File: config.mk
export PLATFORM = asap7
export DESIGN_NAME = combo_attack_decoder
export DESIGN_NICKNAME = d
export VERILOG_FILES = /design/src/rtl/combo_attack_decoder.sv
export SDC_FILE = /design/constraint.sdc
export NUM_CORES = 1
export LEC_CHECK = 0
export BUFFER_PORTS_ARGS = -buffer_cell BUFx2_ASAP7_75t_R
export CORE_ASPECT_RATIO = 1.4
export CORE_MARGIN = 1.2
export CORE_UTILIZATION = 60
export CORNER = TC
export CTS_BUF_LIST = BUFx8_ASAP7_75t_R
export DETAILED_ROUTE_END_ITERATION = 10
export GPL_ROUTABILITY_DRIVEN = 1
export PLACE_DENSITY = 0.88
export RECOVER_POWER = 50
export SYNTH_ARGS = -nofsm -noshare
export SYNTH_HDL_FRONTEND = slang
export SYNTH_SLANG_ARGS = --single-unit
File: constraint.sdc
# times in ps, capacitances in fF
create_clock -name clk -period 480 [get_ports clk]
set_clock_uncertainty 20 [all_clocks]
set_input_delay 96 -clock clk [delete_from_list [all_inputs] [get_ports clk]]
set_output_delay 96 -clock clk [all_outputs]
set_load 3 [all_outputs]
File: src/rtl/combo_attack_decoder.sv
`default_nettype none
// ============================================================================
// Module   : combo_attack_decoder
// Brief    : Decodes debounced buttons into attack_state: centre = light attack,
//            U,D,L,R,L,R within a per-step timeout = special attack + cooldown.
//            Define COMBO_MIRROR_EN to swap L/R while the player faces left.
// Revision : 1.0 - initial release
// ============================================================================
module combo_attack_decoder #(
  parameter int TICK_DIV       = 100_000,
  parameter int STEP_TIMEOUT   = 300,
  parameter int HOLD_TICKS     = 50,
  parameter int COOLDOWN_TICKS = 1000
) (
  input  logic       clk,
  input  logic       rst_n,
  input  logic       btn_u,
  input  logic       btn_d,
  input  logic       btn_l,
  input  logic       btn_r,
  input  logic       btn_c,
  input  logic       mirrored,
  output logic [1:0] attack_state,
  output logic       special_fire,
  output logic [2:0] combo_progress,
  output logic       cooldown_active
);

  localparam int c_PRESC_W   = (TICK_DIV > 1) ? $clog2(TICK_DIV) : 1;
  localparam int c_TICK_MAXV = (HOLD_TICKS > COOLDOWN_TICKS) ? HOLD_TICKS : COOLDOWN_TICKS;
  localparam int c_TICK_W    = $clog2(c_TICK_MAXV + 1);
  localparam int c_STEP_W    = $clog2(STEP_TIMEOUT + 1);

  localparam logic [c_PRESC_W-1:0] c_PRESC_LAST = c_PRESC_W'(TICK_DIV - 1);
  localparam logic [c_TICK_W-1:0]  c_TICK_MAX   = c_TICK_W'(c_TICK_MAXV);
  localparam logic [c_TICK_W-1:0]  c_HOLD_LAST  = c_TICK_W'(HOLD_TICKS - 1);
  localparam logic [c_TICK_W-1:0]  c_COOL_LAST  = c_TICK_W'(COOLDOWN_TICKS - 1);
  localparam logic [c_STEP_W-1:0]  c_STEP_LAST  = c_STEP_W'(STEP_TIMEOUT - 1);
  localparam logic [c_STEP_W-1:0]  c_STEP_MAX   = c_STEP_W'(STEP_TIMEOUT);
  localparam logic [2:0]           c_LAST_STEP  = 3'd5;

  typedef enum logic [1:0] {
    S_IDLE     = 2'd0,
    S_LIGHT    = 2'd1,
    S_SPECIAL  = 2'd2,
    S_COOLDOWN = 2'd3
  } state_t;

  state_t               r_state;
  state_t               w_state_nxt;
  logic [4:0]           r_btn_q;
  logic [4:0]           w_btn;
  logic [4:0]           w_press;
  logic [3:0]           w_dir;
  logic [3:0]           w_expect;
  logic                 w_multi;
  logic                 w_correct;
  logic                 w_tick;
  logic                 w_step_to;
  logic                 w_matcher_en;
  logic                 w_complete;
  logic                 w_accept;
  logic                 w_state_chg;
  logic [2:0]           r_progress;
  logic [2:0]           w_progress_nxt;
  logic [c_PRESC_W-1:0] r_presc;
  logic [c_TICK_W-1:0]  r_ticks;
  logic [c_STEP_W-1:0]  r_step;
  logic [1:0]           r_attack;
  logic [1:0]           w_attack_nxt;
  logic                 r_fire;
  logic                 w_fire_nxt;
  logic                 r_cool;
  logic                 w_cool_nxt;

  // Bit order: 0=U 1=D 2=L 3=R 4=C
  assign w_btn   = {btn_c, btn_r, btn_l, btn_d, btn_u};
  assign w_press = w_btn & ~r_btn_q;

`ifdef COMBO_MIRROR_EN
  assign w_dir = mirrored ? {w_press[2], w_press[3], w_press[1:0]} : w_press[3:0];
`else
  logic w_unused_mirrored;
  assign w_unused_mirrored = mirrored;
  assign w_dir             = w_press[3:0];
`endif

  always_comb begin
    w_expect = 4'b0000;
    case (r_progress)
      3'd0:       w_expect = 4'b0001;
      3'd1:       w_expect = 4'b0010;
      3'd2, 3'd4: w_expect = 4'b0100;
      3'd3, 3'd5: w_expect = 4'b1000;
      default:    w_expect = 4'b0000;
    endcase
  end

  assign w_multi      = |(w_dir & (w_dir - 4'd1));
  assign w_correct    = (w_expect != 4'd0) && (w_dir == w_expect);
  assign w_tick       = (r_presc == c_PRESC_LAST);
  assign w_step_to    = (r_progress != 3'd0) && w_tick && (r_step == c_STEP_LAST);
  assign w_matcher_en = (r_state == S_IDLE) || (r_state == S_LIGHT);

  always_comb begin
    w_progress_nxt = r_progress;
    w_accept       = 1'b0;
    w_complete     = 1'b0;
    if (!w_matcher_en) begin
      w_progress_nxt = 3'd0;
    end else if (w_dir != 4'd0) begin
      if (w_multi) begin
        w_progress_nxt = 3'd0;
      end else if (w_correct) begin
        w_accept = 1'b1;
        if (r_progress == c_LAST_STEP) begin
          w_complete     = 1'b1;
          w_progress_nxt = 3'd0;
        end else begin
          w_progress_nxt = r_progress + 3'd1;
        end
      end else if (w_dir[0]) begin
        // A stray U is itself the first step of a fresh attempt.
        w_accept       = 1'b1;
        w_progress_nxt = 3'd1;
      end else begin
        w_progress_nxt = 3'd0;
      end
    end else if (w_step_to) begin
      w_progress_nxt = 3'd0;
    end
  end

  always_comb begin
    w_state_nxt = r_state;
    case (r_state)
      S_IDLE: begin
        if (w_complete)      w_state_nxt = S_SPECIAL;
        else if (w_press[4]) w_state_nxt = S_LIGHT;
      end
      S_LIGHT: begin
        if (w_complete)                           w_state_nxt = S_SPECIAL;
        else if (w_tick && r_ticks == c_HOLD_LAST) w_state_nxt = S_IDLE;
      end
      S_SPECIAL: begin
        if (w_tick && r_ticks == c_HOLD_LAST) w_state_nxt = S_COOLDOWN;
      end
      S_COOLDOWN: begin
        if (w_tick && r_ticks == c_COOL_LAST) w_state_nxt = S_IDLE;
      end
      default: w_state_nxt = S_IDLE;
    endcase

    w_state_chg  = (w_state_nxt != r_state);
    w_attack_nxt = 2'b00;
    if (w_state_nxt == S_LIGHT)   w_attack_nxt = 2'b01;
    if (w_state_nxt == S_SPECIAL) w_attack_nxt = 2'b11;
    w_fire_nxt = (w_state_nxt == S_SPECIAL) && (r_state != S_SPECIAL);
    w_cool_nxt = (w_state_nxt == S_COOLDOWN);
  end

  always_ff @(posedge clk) begin
    if (!rst_n) begin
      r_state    <= S_IDLE;
      r_btn_q    <= 5'd0;
      r_progress <= 3'd0;
      r_presc    <= '0;
      r_ticks    <= '0;
      r_step     <= '0;
      r_attack   <= 2'b00;
      r_fire     <= 1'b0;
      r_cool     <= 1'b0;
    end else begin
      r_state    <= w_state_nxt;
      r_btn_q    <= w_btn;
      r_progress <= w_progress_nxt;
      r_attack   <= w_attack_nxt;
      r_fire     <= w_fire_nxt;
      r_cool     <= w_cool_nxt;

      // Restarting the divider on entry makes every hold an exact tick multiple.
      if (w_state_chg || w_accept || w_tick) r_presc <= '0;
      else                                   r_presc <= r_presc + c_PRESC_W'(1);

      if (w_state_chg)                            r_ticks <= '0;
      else if (w_tick && r_ticks != c_TICK_MAX)   r_ticks <= r_ticks + c_TICK_W'(1);

      if (w_progress_nxt == 3'd0 || w_accept)     r_step <= '0;
      else if (w_tick && r_step != c_STEP_MAX)    r_step <= r_step + c_STEP_W'(1);
    end
  end

  assign attack_state    = r_attack;
  assign special_fire    = r_fire;
  assign combo_progress  = r_progress;
  assign cooldown_active = r_cool;

endmodule
`default_nettype wire

# After elaboration in Yosys (flattened, before gate mapping)
# Index checks and enable logic that the tools add are counted.
# W data, S select, Z words.
# word_totals
latch_bits	0
ram_bits	0
rom_bits	0
output_inout_bits	7
register_bits	50
mem_count	0
inputBits	8
wordCells	89
# op_classes
n_eq_ne	20
add_sub_neg	5
n_lt_le_gt_ge	0
n_bitwise	4
muxes	27
div	0
n_mul	0
n_shift	0
reduce_logical	24
# ops
cell	n
$mux W3	6
$add A17 B1 Y17 const B	1
$eq A17 B17 Y1 const B	1
$pmux W4 S4	1
$mux W2	7
$mux W1	12
$add A10 B1 Y10 const B	1
$eq A10 B10 Y1 const B	1
$eq A10 B6 Y1 const B	1
$ne A10 B10 Y1 const B	1
$reduce_or A2 Y1	5
$add A9 B1 Y9 const B	1
$eq A9 B9 Y1 const B	1
$ne A9 B9 Y1 const B	1
$eq A2 B2 Y1 const B	4
$logic_and A1 B1 Y1	8
$pmux W2 S4	1
$reduce_bool A4 Y1	2
$eq A3 B2 Y1 const B	2
$eq A3 B3 Y1 const B	2
$logic_not A3 Y1	2
$and A5 B5 Y5	1
$not A5 Y5	1
$and A4 B4 Y4	1
12 further kinds	16

# Logic depth before layout (Yosys ltp)
# Gate-level depths: netlist (run 1).
# logic_depth
depth_word	15
mapped_depth	9
ltp_nobuf	7

# Worst setup path after synthesis (run 1)
# OpenSTA, ideal clock, no wires.
# synth_timing
path_kind	register to register
start	register r_presc[0]
end	register r_presc[16]
path_buffers	0
period_less_slack_ps	412.9
stages_incl_launch_ff	8
path_slack_ps	67.1
setup_time_ps	20.3
required_ps	439.7
arrival_time_ps	372.6
path_cell_list	DFFHQNx1 -> OR5x1 -> OR5x1 -> OR5x1 -> OR3x1 -> OR2x2 -> XOR2x2 -> AND3x1
# synth_between
elab_chain_len	9
elab_cells_between_ends	13
classes_between	add/sub (1); eq/ne (2); mux (5); reduce/logical (5)
# synth_lines
item	line	source
start: declaration	66	logic [c_PRESC_W-1:0] r_presc;
start signal: assignment	183	else r_presc <= r_presc + c_PRESC_W'(1);
$eq A17 B17 Y1	101	assign w_tick = (r_presc == c_PRESC_LAST);
$logic_and A1 B1 Y1	143, 146	
$mux W2	143	else if (w_tick && r_ticks == c_HOLD_LAST) w_state_nxt = S_IDLE;
$mux W2	142	if (w_complete) w_state_nxt = S_SPECIAL;
$pmux W2 S4	136	case (r_state)
$ne A2 B2 Y1	154	w_state_chg = (w_state_nxt != r_state);
$logic_or A1 B1 Y1 (2 in a row)	182	if (w_state_chg || w_accept || w_tick) r_presc <= '0;
$reduce_or A2 Y1 (no source line)	-	
# Several ways; a longest one is shown, not always the timed one.
# A chain may end at the register's enable or synchronous reset.

# Worst setup path in the final report (run 1)
# layout_timing
start	register r_presc[1]
end	register r_ticks[7]
# layout_between
elab_chain_len	7
elab_cells_between_ends	11
classes_between	eq/ne (2); mux (5); reduce/logical (4)
# layout_lines
item	line	source
$eq A17 B17 Y1 *	101	
$logic_and A1 B1 Y1	143, 146	
$mux W2	143	
$mux W2	142	
$pmux W2 S4	136	
$ne A2 B2 Y1	154	
$reduce_or A2 Y1 (no source line)	-	
end signal: assignment	186	else if (w_tick && r_ticks != c_TICK_MAX) r_ticks <= r_ticks + c_TICK_W'(1);
end: declaration	67	logic [c_TICK_W-1:0] r_ticks;
# Every way passes the cells marked *; elsewhere a longest branch is shown, timed or not.

==> impl_metrics.py, run 1 <==
metrics = {
    "cells_and_area": {
        "area_growth_pct": 8.69,
        "diodes": 0,
        "final_util": 0.679,
        "fin_nets": 311,
        "drive_gt1_frac": 0.294,
        "fill_cells": 323,
        "fin_area_um2": 41.4,
    },
    "power": {
        "intPower_w": 0.000172,
        "pwr-share-clk": 0.328,
        "p_seq_frac": 0.568,
        "p_per_area_nw_per_um2": 5390,
        "pwr-share-comb": 0.103,
        "peakVddDrop_v": 0.00159,
        "p_sw_frac": 0.229,
        "p_sw_w": 0.0000511,
        "p_leak_nw": 36.5,
    },
    "sta": {
        "rsz0062_at_grt": "no",
        "tightestPinTransition_ps": 96.1,
        "setup_viol": 0,
        "post-route-period-util": 0.906,
        "finalMaxSlewViolations": 0,
        "holdWs_ps": 48.4,
        "worst_slack_ps": 45.3,
        "hold_viol": 0,
        "slew_headroom": 0.700,
        "fin_crit_ps": 435,
        "setup-tns-final_ps": 0,
        "fmax_mhz": 2300,
    },
    "global_routing": {
        "grt_max_degree": 28,
        "grt_pass1_vias": 2485,
        "grt_first_pass_wirelength_um": 1030,
        "grt_usage": 0.0705,
        "grt_overflow": 0,
    },
    "worst_setup_path": {
        "crit_path_start_kind": "flip-flop",
        "required_ps": 504,
        "crit_slowest_cell": "DFFHQNx1",
        "reg2regPathDepth": 7,
        "r2r-end": "r_ticks[7]",
        "critical_path_arrival_ps": 459,
        "max_stage_delay_ps": 67,
        "crit_type": "flip-flop to flip-flop",
        "crit_fanout": 27,
        "cpMostUsedCell": "OA211x2",
        "r2r_start": "r_presc[1]",
        "crit_chain": "OR5x1 > OR2x2 > OR3x1 > OA211x2 > OA211x2 > AO21x2 > AND2x2",
        "end_kind": "flip-flop",
        "rrSetupSlack_ps": 45,
    },
    "drt": {
        "post_drt_wl_per_cell_um": 1.63,
        "vias_per_cell": 7.04,
        "drc": 0,
        "route.vias.total": 2610,
        "first_pass_iters": 4,
        "drt-m2-wl_um": 221,
        "route.m4.wl_um": 27,
        "drt_iter0_markers": 44,
        "drt-total-wl_um": 605,
        "detail-route-antenna-nets": 0,
        "routed-wl-m3_um": 343,
    },
    "flow_run": {
        "maxCapViolCount": 0,
    },
    "synth": {
        "syn-cell-area_um2": 38.1,
        "synth_fp_nets": 299,
        "syn_inst": 291,
        "synth_commonest_cells": "50 x DFFHQNx1, 29 x AND2x2, 26 x INVx1",
        "ys.flop_type": "DFFHQNx1",
        "synth_most_common_cell": "DFFHQNx1",
        "yosysTopAreaCellShare": 0.383,
        "yosysWarnings": 1,
        "ys_ff_latch": 50,
        "yosysTopAreaCell": "DFFHQNx1",
        "synth.avg_cell_area_um2": 0.131,
        "ys_async_sr_fraction": 0,
        "synth-seq-area-share": 0.383,
        "yosysUniqueCellTypes": 34,
        "synth_area_leaders": "DFFHQNx1 38%, AND2x2 6.7%, AND3x1 5.3%, XOR2x2 5.1%, OR5x1 4.3%",
    },
    "clock_network": {
        "clock_latency_ps": 49,
        "cts_tree": "built",
        "ctsResizeCount": 0,
        "cts_root_buffer": "BUFx8",
        "postCtsSetupBuffers": 0,
        "clockBufferDepth": 2,
        "cts.sinks": 50,
        "cts_made_buffers": 5,
        "hold_buffers": 0,
        "cts-htree-levels": 2,
        "cts.clk_slew.worst_paths_ps": 17,
    },
    "floorplan": {
        "die_w_um": 9.13,
        "start_util": 0.624,
        "pin_count": 15,
        "die_h_um": 11.8,
        "row_count": 34,
        "core-area_um2": 61.0,
        "fp.dieArea_um2": 108,
    },
    "worst_hold_path": {
        "min_path_type": "input pin to flip-flop",
        "hold_depth": 2,
        "hold_start": "btn_c",
        "holdPathEnd": "r_btn_q[4]",
    },
    "place": {
        "dp_slack_ps": 48.5,
        "dpl_cell_area_um2": 40.4,
        "port_buffers": 13,
        "dp_hpwl_um": 456,
        "place_congestion": 0.580,
    },
    "outcome": {
        "status": "complete, no violations",
    },
}
power groups by stage:
| stage | Clock (W) | Sequential, W | Combinational (W) |
|---|---|---|---|
| global route | 0.0000772 | 0.000127 | 0.0000242 |
| CTS | 0.0000742 | 0.000127 | 0.0000229 |
| floorplan | 0 | 0.000131 | 0.0000190 |
| global placement | 0 | 0.000131 | 0.0000227 |
| detailed placement | 0 | 0.000131 | 0.0000228 |
| finish | 0.0000732 | 0.000127 | 0.0000230 |
state kept, by name, indices dropped and copies added, names as in the netlist:
name and cells:
r_presc 17, r_ticks 10, r_step 9, r_btn_q 5
combo_progress 3, attack_state 2, r_state 2, cooldown_active 1
special_fire 1
per-stage QoR:
stage | power [W] | cells
floorplan | 0.000150 | 291
global placement | 0.000154 | 364
detailed placement | 0.000154 | 364
CTS | 0.000224 | 371
global route | 0.000228 | 371
finish | 0.000223 | 371
final cells by class:
cell class / instances / area, um2 / area share
clock inverter: 2 / 0.0875 / 0.00211
sequential: 50 / 14.6 / 0.352
tap: 68 / 1.98 / 0.0479
inverter: 26 / 1.14 / 0.0275
clock buffer: 5 / 0.875 / 0.0211
timing repair buffer: 15 / 1.12 / 0.0271
multi-input combinational: 205 / 21.6 / 0.522
kinds of logic after synthesis:
kind of cell / Yosys count / share of synthesized area
compound gates: 42 / 0.128
xor+xnor: 16 / 0.0682
fa+ha+maj: 1 / 0.00345
buf+inv: 36 / 0.0498
flops: 50 / 0.383
simple gates: 146 / 0.368
worst max-delay path by stage:
stage                           from           to  slack [ps]  cells after the start
after floorplan           r_presc[0]  r_presc[16]          67                      7
after global placement         btn_l   r_ticks[7]          48                      8
after detailed placement  r_presc[1]    r_step[8]          48                      7
after CTS                 r_presc[1]   r_ticks[7]          47                      7
after global routing      r_presc[1]   r_ticks[1]          37                      7
final                     r_presc[1]   r_ticks[7]          45                      7
placed cells by master (no fill, tap or decap), types with 2 or more instances in the layout:
master     n
AO21x1    10
OR2x2     10
AND3x1    23
OAI21x1   11
AND2x2    29
NOR3x1     3
DFFHQNx1  50
NAND2x1   17
BUFx3      2
NOR2x1     5
OA21x2     2
XNOR2x1    2
OR4x1      9
XNOR2x2    2
INVx1     28
BUFx2     13
AND5x1     4
OA211x2   10
BUFx8      5
XOR2x2    12
AND4x1    15
OR3x1     15
OR5x1     14
per-layer routing:
layer | vias up | GRT usage | part of all wire
M3 | 93 | 0.168 | 0.57
M6 | 0 | 0 | 0
M1 | 1062 | - | -
M7 | - | 0 | 0
M5 | 0 | 0.0212 | 0.020
M4 | 15 | 0.0158 | 0.045
M2 | 1440 | 0.133 | 0.37
critical path: cells and delay by family, from the launching register on:
kind             cells  cell delay, ps
flip-flops           1              67
AND/OR/NAND/NOR      4             203
AO/OA/AOI/OAI        3             136
Power figures use the tool's default switching activity.
==> inputs of run 2 (changes only) <==
--- a/config.mk
+++ b/config.mk
@@ -5,15 +5,16 @@
 export SDC_FILE = /design/constraint.sdc
 export NUM_CORES = 1
 export LEC_CHECK = 0
-export BUFFER_PORTS_ARGS = -buffer_cell BUFx2_ASAP7_75t_R
+export ABC_AREA = 1
 export CORE_ASPECT_RATIO = 1.4
 export CORE_MARGIN = 1.2
 export CORE_UTILIZATION = 60
 export CORNER = TC
 export CTS_BUF_LIST = BUFx8_ASAP7_75t_R
 export DETAILED_ROUTE_END_ITERATION = 10
+export DONT_BUFFER_PORTS = 1
 export GPL_ROUTABILITY_DRIVEN = 1
-export PLACE_DENSITY = 0.88
+export PLACE_DENSITY_LB_ADDON = 0.08
 export RECOVER_POWER = 50
 export SYNTH_ARGS = -nofsm -noshare
 export SYNTH_HDL_FRONTEND = slang
==> run 2 against run 1 <==
  * Flip-flop and latch count is the same
  * Non-clock buffer count shrank 13
  * Cell count grew 26%
  * Routed wire length grew 8.8%
  * Die area grew 19%
  * Global-route usage shrank 0.25 points
  * Critical path depth grew 3
  * Fmax grew 5.0%
  * Combinational power grew 9.1%
  * Synthesized cell count grew 34%
  * First-iteration DRC count shrank 2.3%
  * Count of clock-buffer cells in the layout grew 1
==> impl_metrics.py, run 2 <==
metrics = {
    "place": {
        "dp_hpwl_um": 519,
        "dp_slack_ps": 86.7,
        "port_buffers": 0,
        "place_inst": 458,
        "place_congestion": 0.577,
        "dpl_cell_area_um2": 49.0,
    },
    "outcome": {
        "status": "complete, no violations",
    },
    "cells_and_area": {
        "largest_reg_flops": 17,
        "instances_no_fill": 466,
        "diodes": 0,
        "fill_cells": 437,
        "largest-register": "r_presc",
        "fin_area_um2": 49.7,
        "seqCellArea_um2": 14.6,
        "multiInputGateArea_um2": 29.1,
        "fin_nets": 397,
        "mostFrequentLayoutCells": "70 x NOR2x1, 55 x INVx1, 50 x DFFHQNx1, 42 x NAND2x1, 26 x AND3x1",
        "mostFrequentLayoutCell": "NOR2x1",
        "largestRegisters": "r_presc: 17 flops, r_ticks: 10 flops, r_step: 9 flops",
        "drive_gt1_frac": 0.195,
        "area_growth_pct": 4.35,
    },
    "drt": {
        "drt_iter0_markers": 43,
        "vias_per_cell": 5.97,
        "detail-route-antenna-nets": 0,
        "route.vias.total": 2782,
        "post_drt_wl_per_cell_um": 1.41,
        "drc": 0,
        "drt-total-wl_um": 658,
        "first_pass_iters": 4,
    },
    "global_routing": {
        "grt_first_pass_wirelength_um": 1150,
        "grt_pass1_vias": 2758,
        "grt_usage": 0.0681,
        "grt_overflow": 0,
        "grt_max_degree": 18,
    },
    "power": {
        "p_per_area_nw_per_um2": 4770,
        "peakVddDrop_v": 0.00215,
        "intPower_w": 0.000178,
        "pwr-share-comb": 0.106,
        "pwr-share-clk": 0.358,
        "p_sw_frac": 0.251,
        "p_leak_nw": 42.8,
        "p_total_w": 0.000237,
        "p_seq_frac": 0.536,
        "p_sw_w": 0.0000594,
    },
    "worst_setup_path": {
        "crit_path_start_kind": "flip-flop",
        "crit_family": "simple AND/OR/NAND/NOR gates",
        "crit_fanout": 17,
        "required_ps": 502,
        "max_stage_delay_ps": 77,
        "end_kind": "flip-flop",
        "cpMostUsedCell": "NOR2x1",
        "crit_buf_inv": 2,
        "crit_slowest_cell": "DFFHQNx1",
        "crit_chain": "INVx1 > NOR2x1 > AOI21x1 > INVx1 > NOR2x2 > NAND2x1 > AOI21x1 > NOR2x1 > NAND3x2 > NOR2x1",
        "crit_type": "flip-flop to flip-flop",
        "critical_path_arrival_ps": 436,
    },
    "clock_network": {
        "cts_root_buffer": "BUFx8",
        "clockBufferDepth": 2,
        "postCtsSetupBuffers": 0,
        "cts.sinks": 50,
        "ctsResizeCount": 0,
        "clock_latency_ps": 50,
        "hold_buffers": 0,
        "cts.clk_slew.worst_paths_ps": 18,
        "cts_tree": "built",
        "cts_made_buffers": 5,
        "cts-htree-levels": 2,
    },
    "synth": {
        "synth-seq-area-share": 0.306,
        "ys.flop_type": "DFFHQNx1",
        "yosysTopAreaCell": "DFFHQNx1",
        "synth_commonest_cells": "69 x NOR2x1, 53 x INVx1, 50 x DFFHQNx1",
        "syn_inst": 389,
        "synth_fp_nets": 397,
        "ys_ff_latch": 50,
        "yosysWarnings": 1,
        "synth_area_leaders": "DFFHQNx1 31%, NOR2x1 13%, XOR2x2 7.7%, NAND2x1 7.5%, INVx1 4.9%",
        "yosysUniqueCellTypes": 28,
        "syn-cell-area_um2": 47.6,
        "yosysTopAreaCellShare": 0.306,
        "ys_async_sr_fraction": 0,
        "synth_most_common_cell": "NOR2x1",
        "synth.avg_cell_area_um2": 0.122,
    },
    "sta": {
        "fin_crit_ps": 414,
        "setup-tns-final_ps": 0,
        "finalMaxSlewViolations": 0,
        "slew_headroom": 0.645,
        "hold_viol": 0,
        "rsz0062_at_grt": "no",
        "post-route-period-util": 0.863,
        "tightestPinTransition_ps": 114,
        "worst_slack_ps": 65.9,
        "fmax_mhz": 2410,
        "setup_viol": 0,
    },
    "floorplan": {
        "die_h_um": 12.9,
        "start_util": 0.623,
        "fp.dieArea_um2": 129,
        "row_count": 38,
        "die_w_um": 9.93,
        "core-area_um2": 76.5,
        "pin_count": 15,
    },
    "flow_run": {
        "maxCapViolCount": 0,
    },
    "worst_hold_path": {
        "min_path_type": "input pin to flip-flop",
    },
}
## run 2: cell types whose count changed in the layout (fill, tap and decap cells not counted), moves of 11 or more
cell and change:
AOI21x1 +12, XOR2x2 +11, NAND2x1 +25, NOR2x1 +65, OR5x1 -14, BUFx2 -12
INVx1 +27
## run 2: cells by family after synthesis
kind of cell    count (synthesis)  synth area share
flops                          50             0.306
simple gates                  199             0.412
compound gates                 44             0.102
xor+xnor                       31             0.105
buf+inv                        65            0.0753
## run 2: layer usage
metal | up-vias | GRT usage | routed length [um]
M1 | 1210 | - | -
M6 | 0 | 0 | 0
M5 | 0 | 0.0222 | 18
M4 | 16 | 0.0185 | 29
M7 | - | 0 | 0
M3 | 56 | 0.155 | 358
M2 | 1500 | 0.133 | 252
## run 2: per-stage QoR
stage	hold slack (ps)	util
finish	28.2	0.650
global route	25.8	0.650
CTS	26.7	0.656
detailed placement	51.1	0.640
global placement	50.8	0.640
floorplan	48.6	-
## run 2: power groups by stage
| stage | registers [W] | clock network [W] | logic, W |
|---|---|---|---|
| after detailed placement | 0.000132 | 0 | 0.0000260 |
| after floorplan | 0.000131 | 0 | 0.0000270 |
| after CTS | 0.000127 | 0.0000870 | 0.0000261 |
| after global routing | 0.000127 | 0.0000905 | 0.0000265 |
| final | 0.000127 | 0.0000850 | 0.0000251 |
| after global placement | 0.000132 | 0 | 0.0000258 |
## run 2: layout make-up
| class | instances | share of cell area |
|---|---|---|
| Clock inverter | 2 | 0.00293 |
| Multi-Input combinational cell | 274 | 0.585 |
| Clock buffer | 6 | 0.0211 |
| Timing Repair Buffer | 2 | 0.00323 |
| Inverter | 56 | 0.0496 |
| Tap cell | 76 | 0.0446 |
| Sequential cell | 50 | 0.293 |
## run 2: final timing paths
kind,startpoint,slack [ps],to,depth (start not counted)
setup reg to reg,combo_progress[0],66,r_presc[11],10
hold reg to reg,r_presc[0],52,r_presc[0],2
setup / recovery,combo_progress[0],66,r_presc[11],10
hold / removal,rst_n,28,special_fire,1
==> inputs of run 3 (changes only) <==
--- a/config.mk
+++ b/config.mk
@@ -6,9 +6,11 @@
 export NUM_CORES = 1
 export LEC_CHECK = 0
 export ABC_AREA = 1
+export CELL_PAD_IN_SITES_DETAIL_PLACEMENT = 1
+export CELL_PAD_IN_SITES_GLOBAL_PLACEMENT = 1
 export CORE_ASPECT_RATIO = 1.4
 export CORE_MARGIN = 1.2
-export CORE_UTILIZATION = 60
+export CORE_UTILIZATION = 52
 export CORNER = TC
 export CTS_BUF_LIST = BUFx8_ASAP7_75t_R
 export DETAILED_ROUTE_END_ITERATION = 10
==> run 3 against run 2 <==
  * Power fell by 0.91%
  * Sequential power barely moved
  * Global-route usage fell by 0.13 points
  * Highest routed layer unchanged
  * Via count fell by 0.11%
  * Largest cell class unchanged
  * Register-to-register slack barely moved
  * Fmax barely moved
  * Combinational power rose by 2%
  * Count of clock-buffer cells in the layout fell by 1
  * Final area rose by 0.38%
==> impl_metrics.py, run 3 (same netlist as run 2, synthesis figures left out) <==
metrics = {
    "worst_setup_path": {
        "critical_path_arrival_ps": 438,
        "crit_type": "flip-flop to flip-flop",
        "max_stage_delay_ps": 79,
        "crit_start": "combo_progress[0]",
        "crit_buf_inv": 3,
        "end_kind": "flip-flop",
        "crit_path_start_kind": "flip-flop",
        "crit_fanout": 17,
        "crit_family": "simple AND/OR/NAND/NOR gates",
        "crit_chain": "INVx1 > NOR2x1 > AOI21x1 > INVx1 > NOR2x2 > NAND2x1 > AOI21x1 > NOR2x1 > NAND3x2 > BUFx3 > NOR2x1",
        "cpMostUsedCell": "NOR2x1",
        "r2r_start": "combo_progress[0]",
        "required_ps": 503,
        "crit_slowest_cell": "DFFHQNx1",
    },
    "drt": {
        "detail-route-antenna-nets": 0,
        "drc": 0,
        "post_drt_wl_per_cell_um": 1.56,
        "vias_per_cell": 5.88,
        "first_pass_iters": 2,
        "drt_iter0_markers": 56,
        "route.vias.total": 2779,
        "drt-total-wl_um": 737,
    },
    "global_routing": {
        "grt_max_degree": 18,
        "grt_overflow": 0,
        "grt_pass1_vias": 2998,
        "grt_usage": 0.0668,
        "grt_first_pass_wirelength_um": 1280,
    },
    "floorplan": {
        "die_w_um": 10.5,
        "start_util": 0.535,
        "row_count": 41,
        "pin_count": 15,
        "die_h_um": 13.7,
        "fp.dieArea_um2": 144,
        "core-area_um2": 89.1,
    },
    "clock_network": {
        "cts_tree": "built",
        "cts.sinks": 50,
        "postCtsSetupBuffers": 0,
        "clockBufferDepth": 2,
        "hold_buffers": 0,
        "cts_made_buffers": 5,
        "ctsResizeCount": 0,
        "clock_latency_ps": 50,
        "cts_root_buffer": "BUFx8",
        "cts.clk_slew.worst_paths_ps": 19,
        "cts-htree-levels": 2,
    },
    "cells_and_area": {
        "fin_nets": 398,
        "final_util": 0.560,
        "diodes": 0,
        "largest_reg_flops": 17,
        "fin_area_um2": 49.9,
        "mostFrequentLayoutCell": "NOR2x1",
        "mostFrequentLayoutCells": "70 x NOR2x1, 55 x INVx1, 50 x DFFHQNx1, 42 x NAND2x1, 26 x AND3x1",
        "area_growth_pct": 4.74,
        "drive_gt1_frac": 0.197,
        "fill_cells": 680,
        "largest-register": "r_presc",
        "largestRegisters": "r_presc: 17 flops, r_ticks: 10 flops, r_step: 9 flops",
    },
    "power": {
        "p_sw_frac": 0.267,
        "p_seq_frac": 0.540,
        "peakVddDrop_v": 0.00200,
        "p_leak_nw": 42.8,
        "intPower_w": 0.000172,
        "p_sw_w": 0.0000627,
        "p_per_area_nw_per_um2": 4710,
        "pwr-share-clk": 0.351,
        "pwr-share-comb": 0.109,
    },
    "sta": {
        "fmax_mhz": 2410,
        "holdWs_ps": 28.0,
        "hold_viol": 0,
        "rsz0062_at_grt": "no",
        "tightestPinTransition_ps": 103,
        "setup_viol": 0,
        "slew_headroom": 0.679,
        "setup-tns-final_ps": 0,
        "fin_crit_ps": 414,
        "post-route-period-util": 0.864,
        "worst_slack_ps": 65.5,
        "finalMaxSlewViolations": 0,
    },
    "place": {
        "place_congestion": 0.539,
        "dpl_cell_area_um2": 49.2,
        "port_buffers": 0,
        "dp_slack_ps": 77.0,
        "dp_hpwl_um": 589,
    },
    "worst_hold_path": {
        "hold_start": "rst_n",
        "min_path_type": "input pin to flip-flop",
    },
    "outcome": {
        "status": "complete, no violations",
    },
    "flow_run": {
        "maxCapViolCount": 0,
    },
}
[run 3: cell types whose count changed in the layout (fill, tap and decap cells not counted)]
cell | previous run | this run
BUFx3 | 1 | 2
BUFx8 | 6 | 5
INVx5 | 0 | 1
[run 3: layer usage]
| layer | vias up | global-route usage | wire (um) |
|---|---|---|---|
| M1 | 1211 | - | - |
| M2 | 1507 | 0.126 | 277 |
| M3 | 44 | 0.158 | 415 |
| M4 | 17 | 0.0148 | 24 |
| M5 | 0 | 0.0207 | 19 |
| M6 | 0 | 0 | 0 |
| M7 | - | 0 | 0 |
[run 3: worst reg2reg max path, stage delays in order, from the launching register on]
cell	delay (ps)
DFFHQNx1	79
INVx1	60
NOR2x1	29
AOI21x1	23
INVx1	18
NOR2x2	19
NAND2x1	16
AOI21x1	27
NOR2x1	25
NAND3x2	24
BUFx3	46
NOR2x1	22
[run 3: stage by stage]
stage                     total power, W  std cells
after floorplan                 0.000158        389
after global placement          0.000158        465
after detailed placement        0.000159        465
after CTS                       0.000238        473
after global routing            0.000242        473
final                           0.000235        473
[run 3: power groups by stage]
stage | clock, W | sequential (W) | combinational, W
floorplan | 0 | 0.000131 | 0.0000270
global placement | 0 | 0.000132 | 0.0000263
detailed placement | 0 | 0.000132 | 0.0000267
CTS | 0.0000841 | 0.000127 | 0.0000268
global route | 0.0000880 | 0.000127 | 0.0000271
finish | 0.0000824 | 0.000127 | 0.0000257
[run 3: final cells by class]
class / count / area, um2 / area share
clock buffers: 5 / 0.875 / 0.0175
clock inverters: 3 / 0.248 / 0.00497
inverters: 56 / 2.46 / 0.0494
multi-input cells: 274 / 29.1 / 0.583
flip-flops and latches: 50 / 14.6 / 0.292
well taps: 82 / 2.39 / 0.0479
repair buffers: 3 / 0.248 / 0.00497
[run 3: worst paths after layout]
path,slack (ps),cells past startpoint,end
min reg2reg,55,2,r_presc[0]
min,28,1,special_fire
max reg2reg,66,11,r_presc[0]
max,66,11,r_presc[0]
